[src/rtl/pc_pkg.sv]
// ----------------------------------------------------------------------------
// pc_pkg
//   Shared definitions for the fetch-PC sequencer: the branch condition code
//   encoding, the bit positions of the {N,V,Z} flag vector, and the condition
//   evaluator used by the next-PC logic.
// ----------------------------------------------------------------------------
package pc_pkg;

    typedef enum logic [2:0] {
        NEQ    = 3'b000,
        EQ     = 3'b001,
        GT     = 3'b010,
        LT     = 3'b011,
        GTE    = 3'b100,
        LTE    = 3'b101,
        OVFL   = 3'b110,
        UNCOND = 3'b111
    } cond_e;

    localparam int FLAG_N = 2;
    localparam int FLAG_V = 1;
    localparam int FLAG_Z = 0;

    // Returns 1 when the condition selected by ccode holds for flags {N,V,Z}.
    function automatic logic cond_true(input logic [2:0] ccode, input logic [2:0] flags);
        logic n;
        logic v;
        logic z;
        logic r;
        n = flags[FLAG_N];
        v = flags[FLAG_V];
        z = flags[FLAG_Z];
        r = 1'b0;
        case (cond_e'(ccode))
            NEQ:    r = ~z;
            EQ:     r = z;
            GT:     r = ~z & ~n;
            LT:     r = n;
            GTE:    r = z | (~z & ~n);
            LTE:    r = z | n;
            OVFL:   r = v;
            UNCOND: r = 1'b1;
        endcase
        return r;
    endfunction

endpackage

[src/rtl/pc_ras.sv]
// ----------------------------------------------------------------------------
// pc_ras
//   Return-address stack implemented as a circular buffer. ptr_q points at the
//   next free slot; top is the entry just below it. A push while full
//   overwrites the oldest entry (which is exactly the slot at ptr_q) and keeps
//   the count saturated. A pop while empty is ignored.
// Ports
//   clk, rst_n : clock, asynchronous active-low reset (empties the stack)
//   push, din  : push din this cycle (push has priority over pop)
//   pop        : discard the top entry
//   top        : current top-of-stack value (undefined while empty)
//   empty/full : occupancy status
// ----------------------------------------------------------------------------
module pc_ras
    import pc_pkg::*;
#(
    parameter int RAS_DEPTH = 4,
    parameter int PC_W      = 16
) (
    input  logic            clk,
    input  logic            rst_n,
    input  logic            push,
    input  logic            pop,
    input  logic [PC_W-1:0] din,
    output logic [PC_W-1:0] top,
    output logic            empty,
    output logic            full
);

    localparam int PTR_W = $clog2(RAS_DEPTH);
    localparam int CNT_W = PTR_W + 1;

    logic [PC_W-1:0]  mem_q [RAS_DEPTH];
    logic [PTR_W-1:0] ptr_q, ptr_d;
    logic [CNT_W-1:0] cnt_q, cnt_d;

    assign empty = (cnt_q == '0);
    assign full  = (cnt_q == CNT_W'(RAS_DEPTH));
    assign top   = mem_q[ptr_q - PTR_W'(1)];

    // NOTE: every variable gets its default before any branch so that no
    // path leaves it unassigned, which would otherwise infer a latch.
    always_comb begin
        ptr_d = ptr_q;
        cnt_d = cnt_q;
        if (push) begin
            ptr_d = ptr_q + PTR_W'(1);
            if (!full) begin
                cnt_d = cnt_q + CNT_W'(1);
            end
        end else if (pop && !empty) begin
            ptr_d = ptr_q - PTR_W'(1);
            cnt_d = cnt_q - CNT_W'(1);
        end
    end

    // NOTE: sequential state is updated with non-blocking assignments so all
    // flops sample their inputs from the same pre-edge values.
    always_ff @(posedge clk or negedge rst_n) begin
        if (!rst_n) begin
            ptr_q <= '0;
            cnt_q <= '0;
        end else begin
            ptr_q <= ptr_d;
            cnt_q <= cnt_d;
        end
    end

    // NOTE: the storage array is deliberately not reset; emptiness is tracked
    // by cnt_q alone, so entry contents are never observed before a write.
    always_ff @(posedge clk) begin
        if (push) begin
            mem_q[ptr_q] <= din;
        end
    end

endmodule

[src/rtl/pc_sequencer.sv]
// ----------------------------------------------------------------------------
// pc_sequencer
//   Registered fetch-PC generator. Evaluates branch conditions against the
//   {N,V,Z} flags, selects PC-relative or register targets, handles CALL/RET
//   through a return-address stack, and supports fetch stall and sticky halt.
// Ports
//   clk, rst_n      : clock, asynchronous active-low reset
//   stall           : hold pc, RAS and halt state this cycle
//   hlt             : halt decoded; pc freezes and halted sets next edge
//   br, breg        : branch decoded / target comes from reg_target
//   call, ret       : push pc+2 and jump / pop and jump to popped address
//   ccode, flags    : condition code and {N,V,Z}
//   imm, reg_target : signed word offset / register target
//   pc              : current fetch PC (registered)
//   pc_next         : value pc loads at the next edge (combinational)
//   taken           : redirect this cycle (combinational)
//   halted          : sticky halt status (registered)
//   ras_err         : one-cycle pulse on RAS overflow, underflow or call+ret
// ----------------------------------------------------------------------------
module pc_sequencer
    import pc_pkg::*;
#(
    parameter int              PC_W      = 16,
    parameter int              IMM_W     = 9,
    parameter int              RAS_DEPTH = 4,
    parameter logic [PC_W-1:0] RESET_PC  = '0
) (
    input  logic             clk,
    input  logic             rst_n,
    input  logic             stall,
    input  logic             hlt,
    input  logic             br,
    input  logic             breg,
    input  logic             call,
    input  logic             ret,
    input  logic [2:0]       ccode,
    input  logic [2:0]       flags,
    input  logic [IMM_W-1:0] imm,
    input  logic [PC_W-1:0]  reg_target,
    output logic [PC_W-1:0]  pc,
    output logic [PC_W-1:0]  pc_next,
    output logic             taken,
    output logic             halted,
    output logic             ras_err
);

    logic [PC_W-1:0] pc_q, pc_d;
    logic            halted_q, halted_d;
    logic            ras_err_q, ras_err_d;

    logic [PC_W-1:0] seq, rel, target, imm_ext;
    logic            br_taken;
    logic            ras_push, ras_pop, ras_empty, ras_full;
    logic [PC_W-1:0] ras_top;

    pc_ras #(
        .RAS_DEPTH (RAS_DEPTH),
        .PC_W      (PC_W)
    ) u_ras (
        .clk   (clk),
        .rst_n (rst_n),
        .push  (ras_push),
        .pop   (ras_pop),
        .din   (seq),
        .top   (ras_top),
        .empty (ras_empty),
        .full  (ras_full)
    );

    // Signed cast before widening sign-extends the word offset; the shift
    // turns it into a byte offset. All sums wrap modulo 2^PC_W.
    assign imm_ext  = PC_W'($signed(imm));
    assign seq      = pc_q + PC_W'(2);
    assign rel      = seq + (imm_ext << 1);
    assign target   = breg ? reg_target : rel;
    assign br_taken = br & cond_true(ccode, flags);

    always_comb begin
        pc_d      = pc_q;
        halted_d  = halted_q;
        ras_err_d = 1'b0;
        ras_push  = 1'b0;
        ras_pop   = 1'b0;
        taken     = 1'b0;
        if (!stall && !halted_q) begin
            if (hlt) begin
                halted_d = 1'b1;
            end else if (call) begin
                // Call wins over a simultaneous ret; the conflict and a push
                // into a full stack are both reported.
                ras_push  = 1'b1;
                pc_d      = target;
                taken     = 1'b1;
                ras_err_d = ret | ras_full;
            end else if (ret) begin
                if (!ras_empty) begin
                    ras_pop = 1'b1;
                    pc_d    = ras_top;
                    taken   = 1'b1;
                end else begin
                    pc_d      = seq;
                    ras_err_d = 1'b1;
                end
            end else if (br_taken) begin
                pc_d  = target;
                taken = 1'b1;
            end else begin
                pc_d = seq;
            end
        end
    end

    always_ff @(posedge clk or negedge rst_n) begin
        if (!rst_n) begin
            pc_q      <= RESET_PC;
            halted_q  <= 1'b0;
            ras_err_q <= 1'b0;
        end else begin
            pc_q      <= pc_d;
            halted_q  <= halted_d;
            ras_err_q <= ras_err_d;
        end
    end

    assign pc      = pc_q;
    assign pc_next = pc_d;
    assign halted  = halted_q;
    assign ras_err = ras_err_q;

endmodule

[config.mk]
export PLATFORM = ihp-sg13g2
export DESIGN_NAME = pc_sequencer
export DESIGN_NICKNAME = d
export VERILOG_FILES = /design/src/rtl/pc_pkg.sv /design/src/rtl/pc_ras.sv /design/src/rtl/pc_sequencer.sv
export SDC_FILE = /design/constraint.sdc
export NUM_CORES = 1
export LEC_CHECK = 0
export BUFFER_PORTS_ARGS = -buffer_cell sg13g2_buf_2
export CORE_MARGIN = 35
export CORE_UTILIZATION = 48
export CTS_CLUSTER_DIAMETER = 60
export DETAILED_ROUTE_END_ITERATION = 12
export PLACE_DENSITY = 0.71
export SKIP_CTS_REPAIR_TIMING = 1
export SLEW_MARGIN = 20
export SYNTH_ARGS = -nofsm -noshare
export SYNTH_HDL_FRONTEND = slang
export SYNTH_SLANG_ARGS = --single-unit
[constraint.sdc]
create_clock -name clk -period 10.5 [get_ports clk]
set_input_delay 3.15 -clock clk [delete_from_list [all_inputs] [get_ports clk]]
set_output_delay 3.15 -clock clk [all_outputs]
set_load 0.01 [all_outputs]
==> run summary, run 1 <==
The critical path goes through buf_2 > a21oi_2 > a221oi_1 > a221oi_1 > nor4_1 > nor4_1 > nor4_2 > and3_1 > mux2_2 > mux2_1 > o21ai_1 > buf_2. After synthesis, the mean cell area works out to 15.9 um^2. The logs give 1 for the number of max-fanout violations in the final report and 625 for the synthesized instance count.

The critical path is of the in -> out type. The number of pins exceeding their max-slew limit in the final report was 0; the multiplexer share of the synthesized area was 8.73%. The detailed router put a total of 10500 um of wire on Metal2. After global routing the overflow that remains totals 0.

Number of nets in the finished design: 811. Among all stages on the critical path, the largest delay is contributed by sg13g2_nor4_2. Total number of tap cells: 0. The area fraction in and, or, nand and nor cells after synthesis is 18.9%, and the depth of the CTS H-tree is 4. The overall fraction of global-route tracks in use is 6.03%. After the first detailed-routing iteration, the DRC count stood at 341.

The worst path uses 82.9% of the clock period. The count of buffers added on input and output ports is 73. For this run, the share of the core covered by cells in the final layout is 57.8%. The number of placed instances, taps included is 753, and the total length of routed Metal3 wires is 9870 um. The maximum clock insertion buffer count came out at 2. Root buffer cell: sg13g2_buf_8. The via count of the first global-routing pass came out at 4890.

Sorting the synthesized cells by area gives the leading types as sg13g2_dfrbpq_1, sg13g2_o21ai_1, sg13g2_mux4_1, sg13g2_a21oi_1, sg13g2_nand2_1. The congestion estimate from routability-driven global placement came to 0.541. The tools report the count of cell types in the netlist as 39.

Pin placement for this block handled 74 I/O pins. The final reports fail on fanout limit. The logs give 37 for the count of standard-cell rows and 17 for the TritonCTS buffer count. The worst setup path is launched from an input port. The analysis attributes to cell leakage a power of 592 nW. The measured slew at the worst slew-check pin was 458 ps.

The run gives 32000 um as the global-route wire length before repair. The tools report the core outline area as 0.0201 mm^2. Using the TritonRoute via totals, the vias-per-cell ratio works out to 6.36. For this run, design rule violations remaining after detail routing come to 0.

Maximum fanout count along the critical path: 8. For the number of antenna violations at the first check in global routing, the log shows 0. Type of the tightest min-delay check: reg -> reg. For the final routed database, the setup TNS stands at 0 ps. The most instantiated flip-flop cell in the synthesis netlist was sg13g2_dfrbpq_1.

Dividing the detail-routed wire length by the instance count gives 26.9 um. The post-synthesis cell type with the largest combined area is sg13g2_dfrbpq_1. The tools report the type of element capturing the critical path as a primary output.

The share of the synthesized area in compound gates (AO/OA/AOI/OAI) is 16.0%, and the total count of hold-check failures in the final report is 0. For this run, the number of standard cells in the final layout without fillers is 779. The flow ran to the end, but the final reports show violations.

Setup violations remaining at the end of the flow were counted as 0. The share of Yosys cell area claimed by the top area cell type was 43.0%; the clock transition at the registers of the reported paths was 30 ps. Cells with a size suffix above 1 make up 13.0% of the layout. For the final database, setup skew stands at 6.93 ps. Number of optimization iterations in the first detailed-route pass: 4.

The data required time of the critical path was 7350 ps. The netlist area before placement is 0.00991 mm^2, and the count of state elements after synthesis is 87. Detailed placement finished with a half-perimeter wire length of 16700 um.

For the largest net degree at the start of global routing, the log shows 17. The total power density per cell area was 90.2 mW/mm^2; the max-cap violation count was 0. For this design, the sink count on the clock tree is 87.

Wire segments on Metal4 add up to 591 um in the final route. The shortest period the worst path allows came out at 8700 ps. The area growth from synthesis to layout is 17.1%, and the worst supply voltage drop on vdd is 2.15 mV.

After detailed routing, the total wire length is 21000 um. The clock insertion delay at the later pin of the skew report was 290 ps. The sequential-to-total area share from yosys stat was 43.0%; the arrival time at the worst endpoint was 5550 ps. Signal routing reaches up to Metal4. After Yosys synthesis, XOR and XNOR cells account for 5.42% of the synthesized area. The number of warning messages in the yosys log is 1. TritonCTS built the clock tree. For the fmax, the log shows 0.115 GHz. On the worst path, the slowest cell contributes a delay of 420 ps. The relative max-transition margin is 81.7%, and the die extent in x is 214 um.

For the antenna diode count, the log shows 0. Setup repair after global routing left no endpoint under its margin. The height of the chip works out to 214 um. By area, the combinational part of the netlist is dominated by simple AND/OR/NAND/NOR gates. For this configuration, the core starts out at a cell density of 49.4%. The die area was 0.0457 mm^2. The count of antenna-violating nets left after detailed routing is 0, and the total via count in the routed design is 4953.
## per-stage QoR
step | cell area, um^2 | worst slack (ps) | power (mW) | hold slack, ps
2_1_floorplan | 10400 | 2370 | 0.664 | 262
3_3_place_gp | 10800 | 1970 | 0.708 | 271
3_5_place_dp | 10800 | 1860 | 0.712 | 276
4_1_cts | 11600 | 1840 | 1.05 | 284
5_1_grt | 11600 | 1630 | 1.08 | 299
6_report | 11600 | 1800 | 1.05 | 283
## power breakdown
group | internal [mW] | switching, mW
Combinational | 0.0939 | 0.107
Clock | 0.230 | 0.106
Sequential | 0.489 | 0.0204
Total | 0.813 | 0.233
## registers in the layout (all words and copies together) (netlist names)
name         count
halted           1
pc              16
ras_err          1
u_ras.cnt_q      3
u_ras.mem_q     64
u_ras.ptr_q      2
## synth_stat cells, types with 3 or more instances
cell	n
sg13g2_nor4_1	13
sg13g2_nand3_1	20
sg13g2_o21ai_1	71
sg13g2_nor2_1	56
sg13g2_mux4_1	16
sg13g2_buf_8	8
sg13g2_nand2b_1	4
sg13g2_and2_1	8
sg13g2_inv_1	28
sg13g2_a22oi_1	16
sg13g2_nand4_1	6
sg13g2_and3_1	6
sg13g2_buf_1	52
sg13g2_a21o_1	6
sg13g2_xnor2_1	29
sg13g2_nor2b_1	3
sg13g2_a21oi_1	59
sg13g2_mux2_1	13
sg13g2_dfrbpq_1	87
sg13g2_xor2_1	8
sg13g2_nand2_1	67
sg13g2_a221oi_1	10
sg13g2_nand3b_1	3
sg13g2_nor3_1	17
## area by class of cell
type                    instances  area (um^2)
clock buffers                  17          749
multi-input cells             446         4860
flip-flops and latches         87         4260
inverters                      30          167
repair buffers                126         1050
tie cells                      64          464
fillers                      1088         8470
clock inverters                 9         49.0
## layout by cell type, fill, tap and decap left out, types with 2 or more instances in the layout
cell type,instances
sg13g2_mux2_1,13
sg13g2_and2_1,8
sg13g2_buf_16,16
sg13g2_or3_1,2
sg13g2_and3_1,6
sg13g2_o21ai_1,71
sg13g2_nor4_2,2
sg13g2_a22oi_1,16
sg13g2_buf_1,53
sg13g2_nor2_1,56
sg13g2_nor3_1,17
sg13g2_xnor2_1,29
sg13g2_nand3b_1,3
sg13g2_inv_2,2
sg13g2_nand2_1,67
sg13g2_nand3_1,20
sg13g2_mux4_1,16
sg13g2_buf_2,73
sg13g2_a21oi_1,59
sg13g2_or4_1,2
sg13g2_nor4_1,13
sg13g2_tiehi,64
sg13g2_nand4_1,6
sg13g2_inv_1,37
sg13g2_nor2b_1,3
sg13g2_dfrbpq_1,87
sg13g2_nand2b_1,4
sg13g2_a221oi_1,10
sg13g2_a21o_1,6
sg13g2_xor2_1,8
## worst max-delay path: cells and delay by family
family / cells / cell delay, ps
simple gates: 4 / 1220
compound gates: 4 / 660
mux: 2 / 320
buf+inv: 2 / 200
## kinds of logic after synthesis
logic type	after synthesis
and+or+nand+nor	216
AOI/OAI and AO/OA	163
buffers and inverters	91
DFF	87
xor gates and xnor gates	37
muxes	30
other	1
## final timing paths
| kind | slack [ps] | startpoint | cells past startpoint | endpoint |
|---|---|---|---|---|
| max in group asynchronous | 6800 | rst_n | 3 | u_ras.cnt_q[2]$_DFFE_PN0P_ |
| max | 1800 | imm[2] | 12 | pc_next[15] |
| max reg2reg | 7850 | pc[3]$_DFF_PN0_ | 10 | pc[15]$_DFF_PN0_ |
| min in group asynchronous | 3020 | rst_n | 1 | pc[1]$_DFF_PN0_ |
| min | 280 | u_ras.mem_q[2][12]$_DFFE_PP_ | 2 | u_ras.mem_q[2][12]$_DFFE_PP_ |
| min reg2reg | 280 | u_ras.mem_q[2][12]$_DFFE_PP_ | 2 | u_ras.mem_q[2][12]$_DFFE_PP_ |
## per-layer routing
layer / track usage (%) / vias up
Metal5: 0 / -
Metal4: 0.0382 / 0
Metal3: 10.2 / 112
Metal2: 14.3 / 2340
Metal1: - / 2501
(Power assumes the default switching activity.)
==> run 2: changes to the inputs <==
--- a/config.mk
+++ b/config.mk
@@ -10,7 +10,7 @@
 export CORE_UTILIZATION = 48
 export CTS_CLUSTER_DIAMETER = 60
 export DETAILED_ROUTE_END_ITERATION = 12
-export PLACE_DENSITY = 0.71
+export PLACE_DENSITY = 0.74
 export SKIP_CTS_REPAIR_TIMING = 1
 export SLEW_MARGIN = 20
 export SYNTH_ARGS = -nofsm -noshare
==> constraint.sdc (replaced) <==
create_clock -name clk -period 7.9 [get_ports clk]
set_input_delay 2.37 -clock clk [delete_from_list [all_inputs] [get_ports clk]]
set_output_delay 2.37 -clock clk [all_outputs]
set_load 0.01 [all_outputs]
==> run 2 against run 1 <==
The flow still finishes with violations (fanout limit). Clock skew increased by 2.0 ps. Sequential share of layout area is the same. Global-route usage increased by 0.16 points. Clock-buffer cell count is the same. Power is 33% higher. Critical path depth did not move. Die area stayed put. Sequential power grew 34%. Hold slack better by 1.4 ps. First-iteration DRC count up 26%. Routed wire length increased by 1.8%. Critical endpoint unchanged. Largest cell class unchanged.
==> run summary, run 2 (synthesized netlist as in run 1, its figures left out) <==
The run gives 19.0% as the combinational share of power. The Metal2 layer wirelength in the final routing is 10700 um. The total global routing overflow came out at 0. The final layout contains routed wiring with a total length of 21300 um. The overall fraction of global-route tracks in use came out at 6.19%. At the end of routability-driven placement, the weighted congestion stood at 0.549. The clock drives 87 sinks.

The final route contains 5018 vias. The register-to-register setup slack came out at 5160 ps. The peak per-stage delay on the critical path was 400 ps.

The arrival time at the worst endpoint is 4740 ps. For the number of max-fanout violations in the final report, the log shows 1. The library cells used most frequently in the layout, excluding fill and tap cells, are sg13g2_dfrbpq_1, sg13g2_buf_2, sg13g2_o21ai_1, sg13g2_nand2_1, sg13g2_tiehi. Hold timing on the final database bottoms out at a slack of 284 ps. The share of power burned in the clock network is 32.0%, and the die area is 0.0457 mm^2. Clock latency on the worst-skew pair, taken at its later pin, is 300 ps. The logs give 17100 um for the post-detailed-placement half-perimeter wirelength and 2 for the maximum clock insertion buffer count. Across the VDD grid, the largest voltage drop is 3.07 mV. The net count of the finished layout is 811. The die extent in x came out at 214 um. The critical setup path kind was in -> out. Via count of the first global-routing pass: 4952. STA classifies the critical path startpoint as an input port. Dividing the final minimum period by the clock period gives 90.0%. The largest net degree at the start of global routing was 17; the multi-input combinational cell area was 0.00486 mm^2.

Setup repair after global routing left no endpoint under its margin. The logs give 0 for the count of antenna-violating nets left after detailed routing and 788 ps for the final worst setup slack. The tools report the portion of total power attributed to sequential cells as 48.9%.

The run finished, with violations left. The type of element capturing the critical path was a primary output. The setup slack at placement was 871 ps. Walking the worst path, the cells encountered are buf_2 > a21oi_2 > a221oi_1 > a221oi_1 > nor4_1 > nor4_1 > nor4_2 > and3_1 > mux2_2 > mux2_1 > o21ai_1 > buf_2. The beginning of the worst register-to-register path was pc[2]$_DFF_PN0_.

Total count of hold-check failures in the final report: 0. The clock transition at the registers of the reported paths was 30 ps; the total length of routed Metal3 wires was 9790 um. At the pin with the least slew margin, the transition time is 603 ps. The initial core utilization is 49.4%. For the final setup violation count, the log shows 0. The die is 214 um tall.

After floorplanning, the core was divided into 37 placement rows. Of all nets on the critical path, the largest fanout is 8. The global-route wire length before repair was 32700 um; the relative max-transition margin was 76.0%.

The number of input and output port buffers inserted is 73. Across the run, the number of max-cap violations was 0. TritonCTS built the clock tree. Share of total power consumed by net switching: 22.3%. For this design, the slowest cell found on the critical path is sg13g2_nor4_2. The core outline area was 0.0201 mm^2.

Tracing the worst setup path back leads to its startpoint at imm[2]. The sum of negative setup slack is 0 ps. The internal power of the cells totals 1.08 mW. STA puts the critical path data required time at 5530 ps. Detailed routing placed a total of 867 um of wire on Metal4. The design received a total of 0 well taps at floorplan. The net switching power came out at 0.310 mW. The most flop-heavy register was u_ras.mem_q. After detailed routing, the number of vias per cell comes to 6.44. In this run, the number of DRC markers left after iteration 0 of detailed routing was 430. After detailed routing, the average wire length per cell comes to 27.4 um.

The analysis attributes to cell leakage a power of 598 nW. The final routed DRC violation total was 0. TritonCTS created 17 clock buffers. Derived from the worst setup path, the maximum achievable clock frequency is 0.141 GHz. Summing all flip-flop and latch instances after layout gives 0.00426 mm^2. From synthesis to final layout, the design area changed by 17.1%. The tree is rooted in a sg13g2_buf_8. Shortest period the worst path allows: 7110 ps. The tools report the startpoint of the lowest-slack hold path as u_ras.mem_q[2][1]$_DFFE_PP_. Fill cells in the final layout number 1075. The register with the most flip-flops in the layout has 64 of them.

Clock skew on the completed layout was measured at 8.89 ps. The library cell used most frequently in the layout, excluding fill and tap cells, is sg13g2_dfrbpq_1. In this run the worst hold path is classified as reg -> reg. The run gives 0 as the number of antenna violations at the first check in global routing. The overall power of the completed layout is 1.39 mW, and the number of optimization iterations in the first detailed-route pass is 5. The depth of the CTS H-tree is 4, and the antenna diode count is 0. Fraction of final layout cells with drive strength greater than 1: 13.0%. Total power density per cell area: 120 mW/mm^2. The checks that failed: fanout limit. The number of pins exceeding their max-slew limit in the final report was 0; the I/O pin count was 74.
run 2: cell counts in the layout (fill, tap and decap cells not counted):
No cell type changed its count.
run 2: layout make-up:
class	count	share of cell area [%]
sequential	87	36.7
inverter	30	1.44
clock buffer	17	6.46
timing repair buffer	126	9.02
clock inverter	9	0.422
multi-input combinational	446	41.9
tie	64	4.00
run 2: worst max-delay path: cells and delay by family:
family                 cells  cell delay (ps)
AOI/OAI and AO/OA          4              650
and+or+nand+nor            4             1190
buffers and inverters      2              200
muxes                      2              320
run 2: routing by layer:
metal | track usage [%] | up-vias | part of all wire [%]
Metal5 | 0 | - | 0.019
Metal4 | 0.00954 | 5 | 4.1
Metal3 | 10.2 | 181 | 46
Metal2 | 15.0 | 2335 | 50
Metal1 | - | 2497 | -
run 2: power by group through the flow:
stage | combinational, mW | clock (mW) | sequential (mW)
2_1_floorplan | 0.211 | 0 | 0.671
3_3_place_gp | 0.256 | 0 | 0.683
3_5_place_dp | 0.262 | 0 | 0.686
4_1_cts | 0.264 | 0.451 | 0.681
5_1_grt | 0.289 | 0.469 | 0.685
6_report | 0.265 | 0.446 | 0.681
run 2: worst paths after layout:
| path | endpoint | cells past startpoint |
|---|---|---|
| max in group asynchronous | pc[0]$_DFF_PN0_ | 3 |
| worst max-delay path | pc_next[15] | 12 |
| worst min register to register | u_ras.mem_q[2][1]$_DFFE_PP_ | 2 |
| worst min-delay path | u_ras.mem_q[2][1]$_DFFE_PP_ | 2 |
| min in group asynchronous | pc[1]$_DFF_PN0_ | 1 |
| worst max register to register | pc[15]$_DFF_PN0_ | 11 |
run 2: through the flow:
step	std cells	instance area [um^2]	utilization, %
after floorplan	688	10400	-
after global placement	753	10800	53.8
after detailed placement	753	10800	53.8
after CTS	779	11600	57.8
after global routing	779	11600	57.8
final	779	11600	57.8
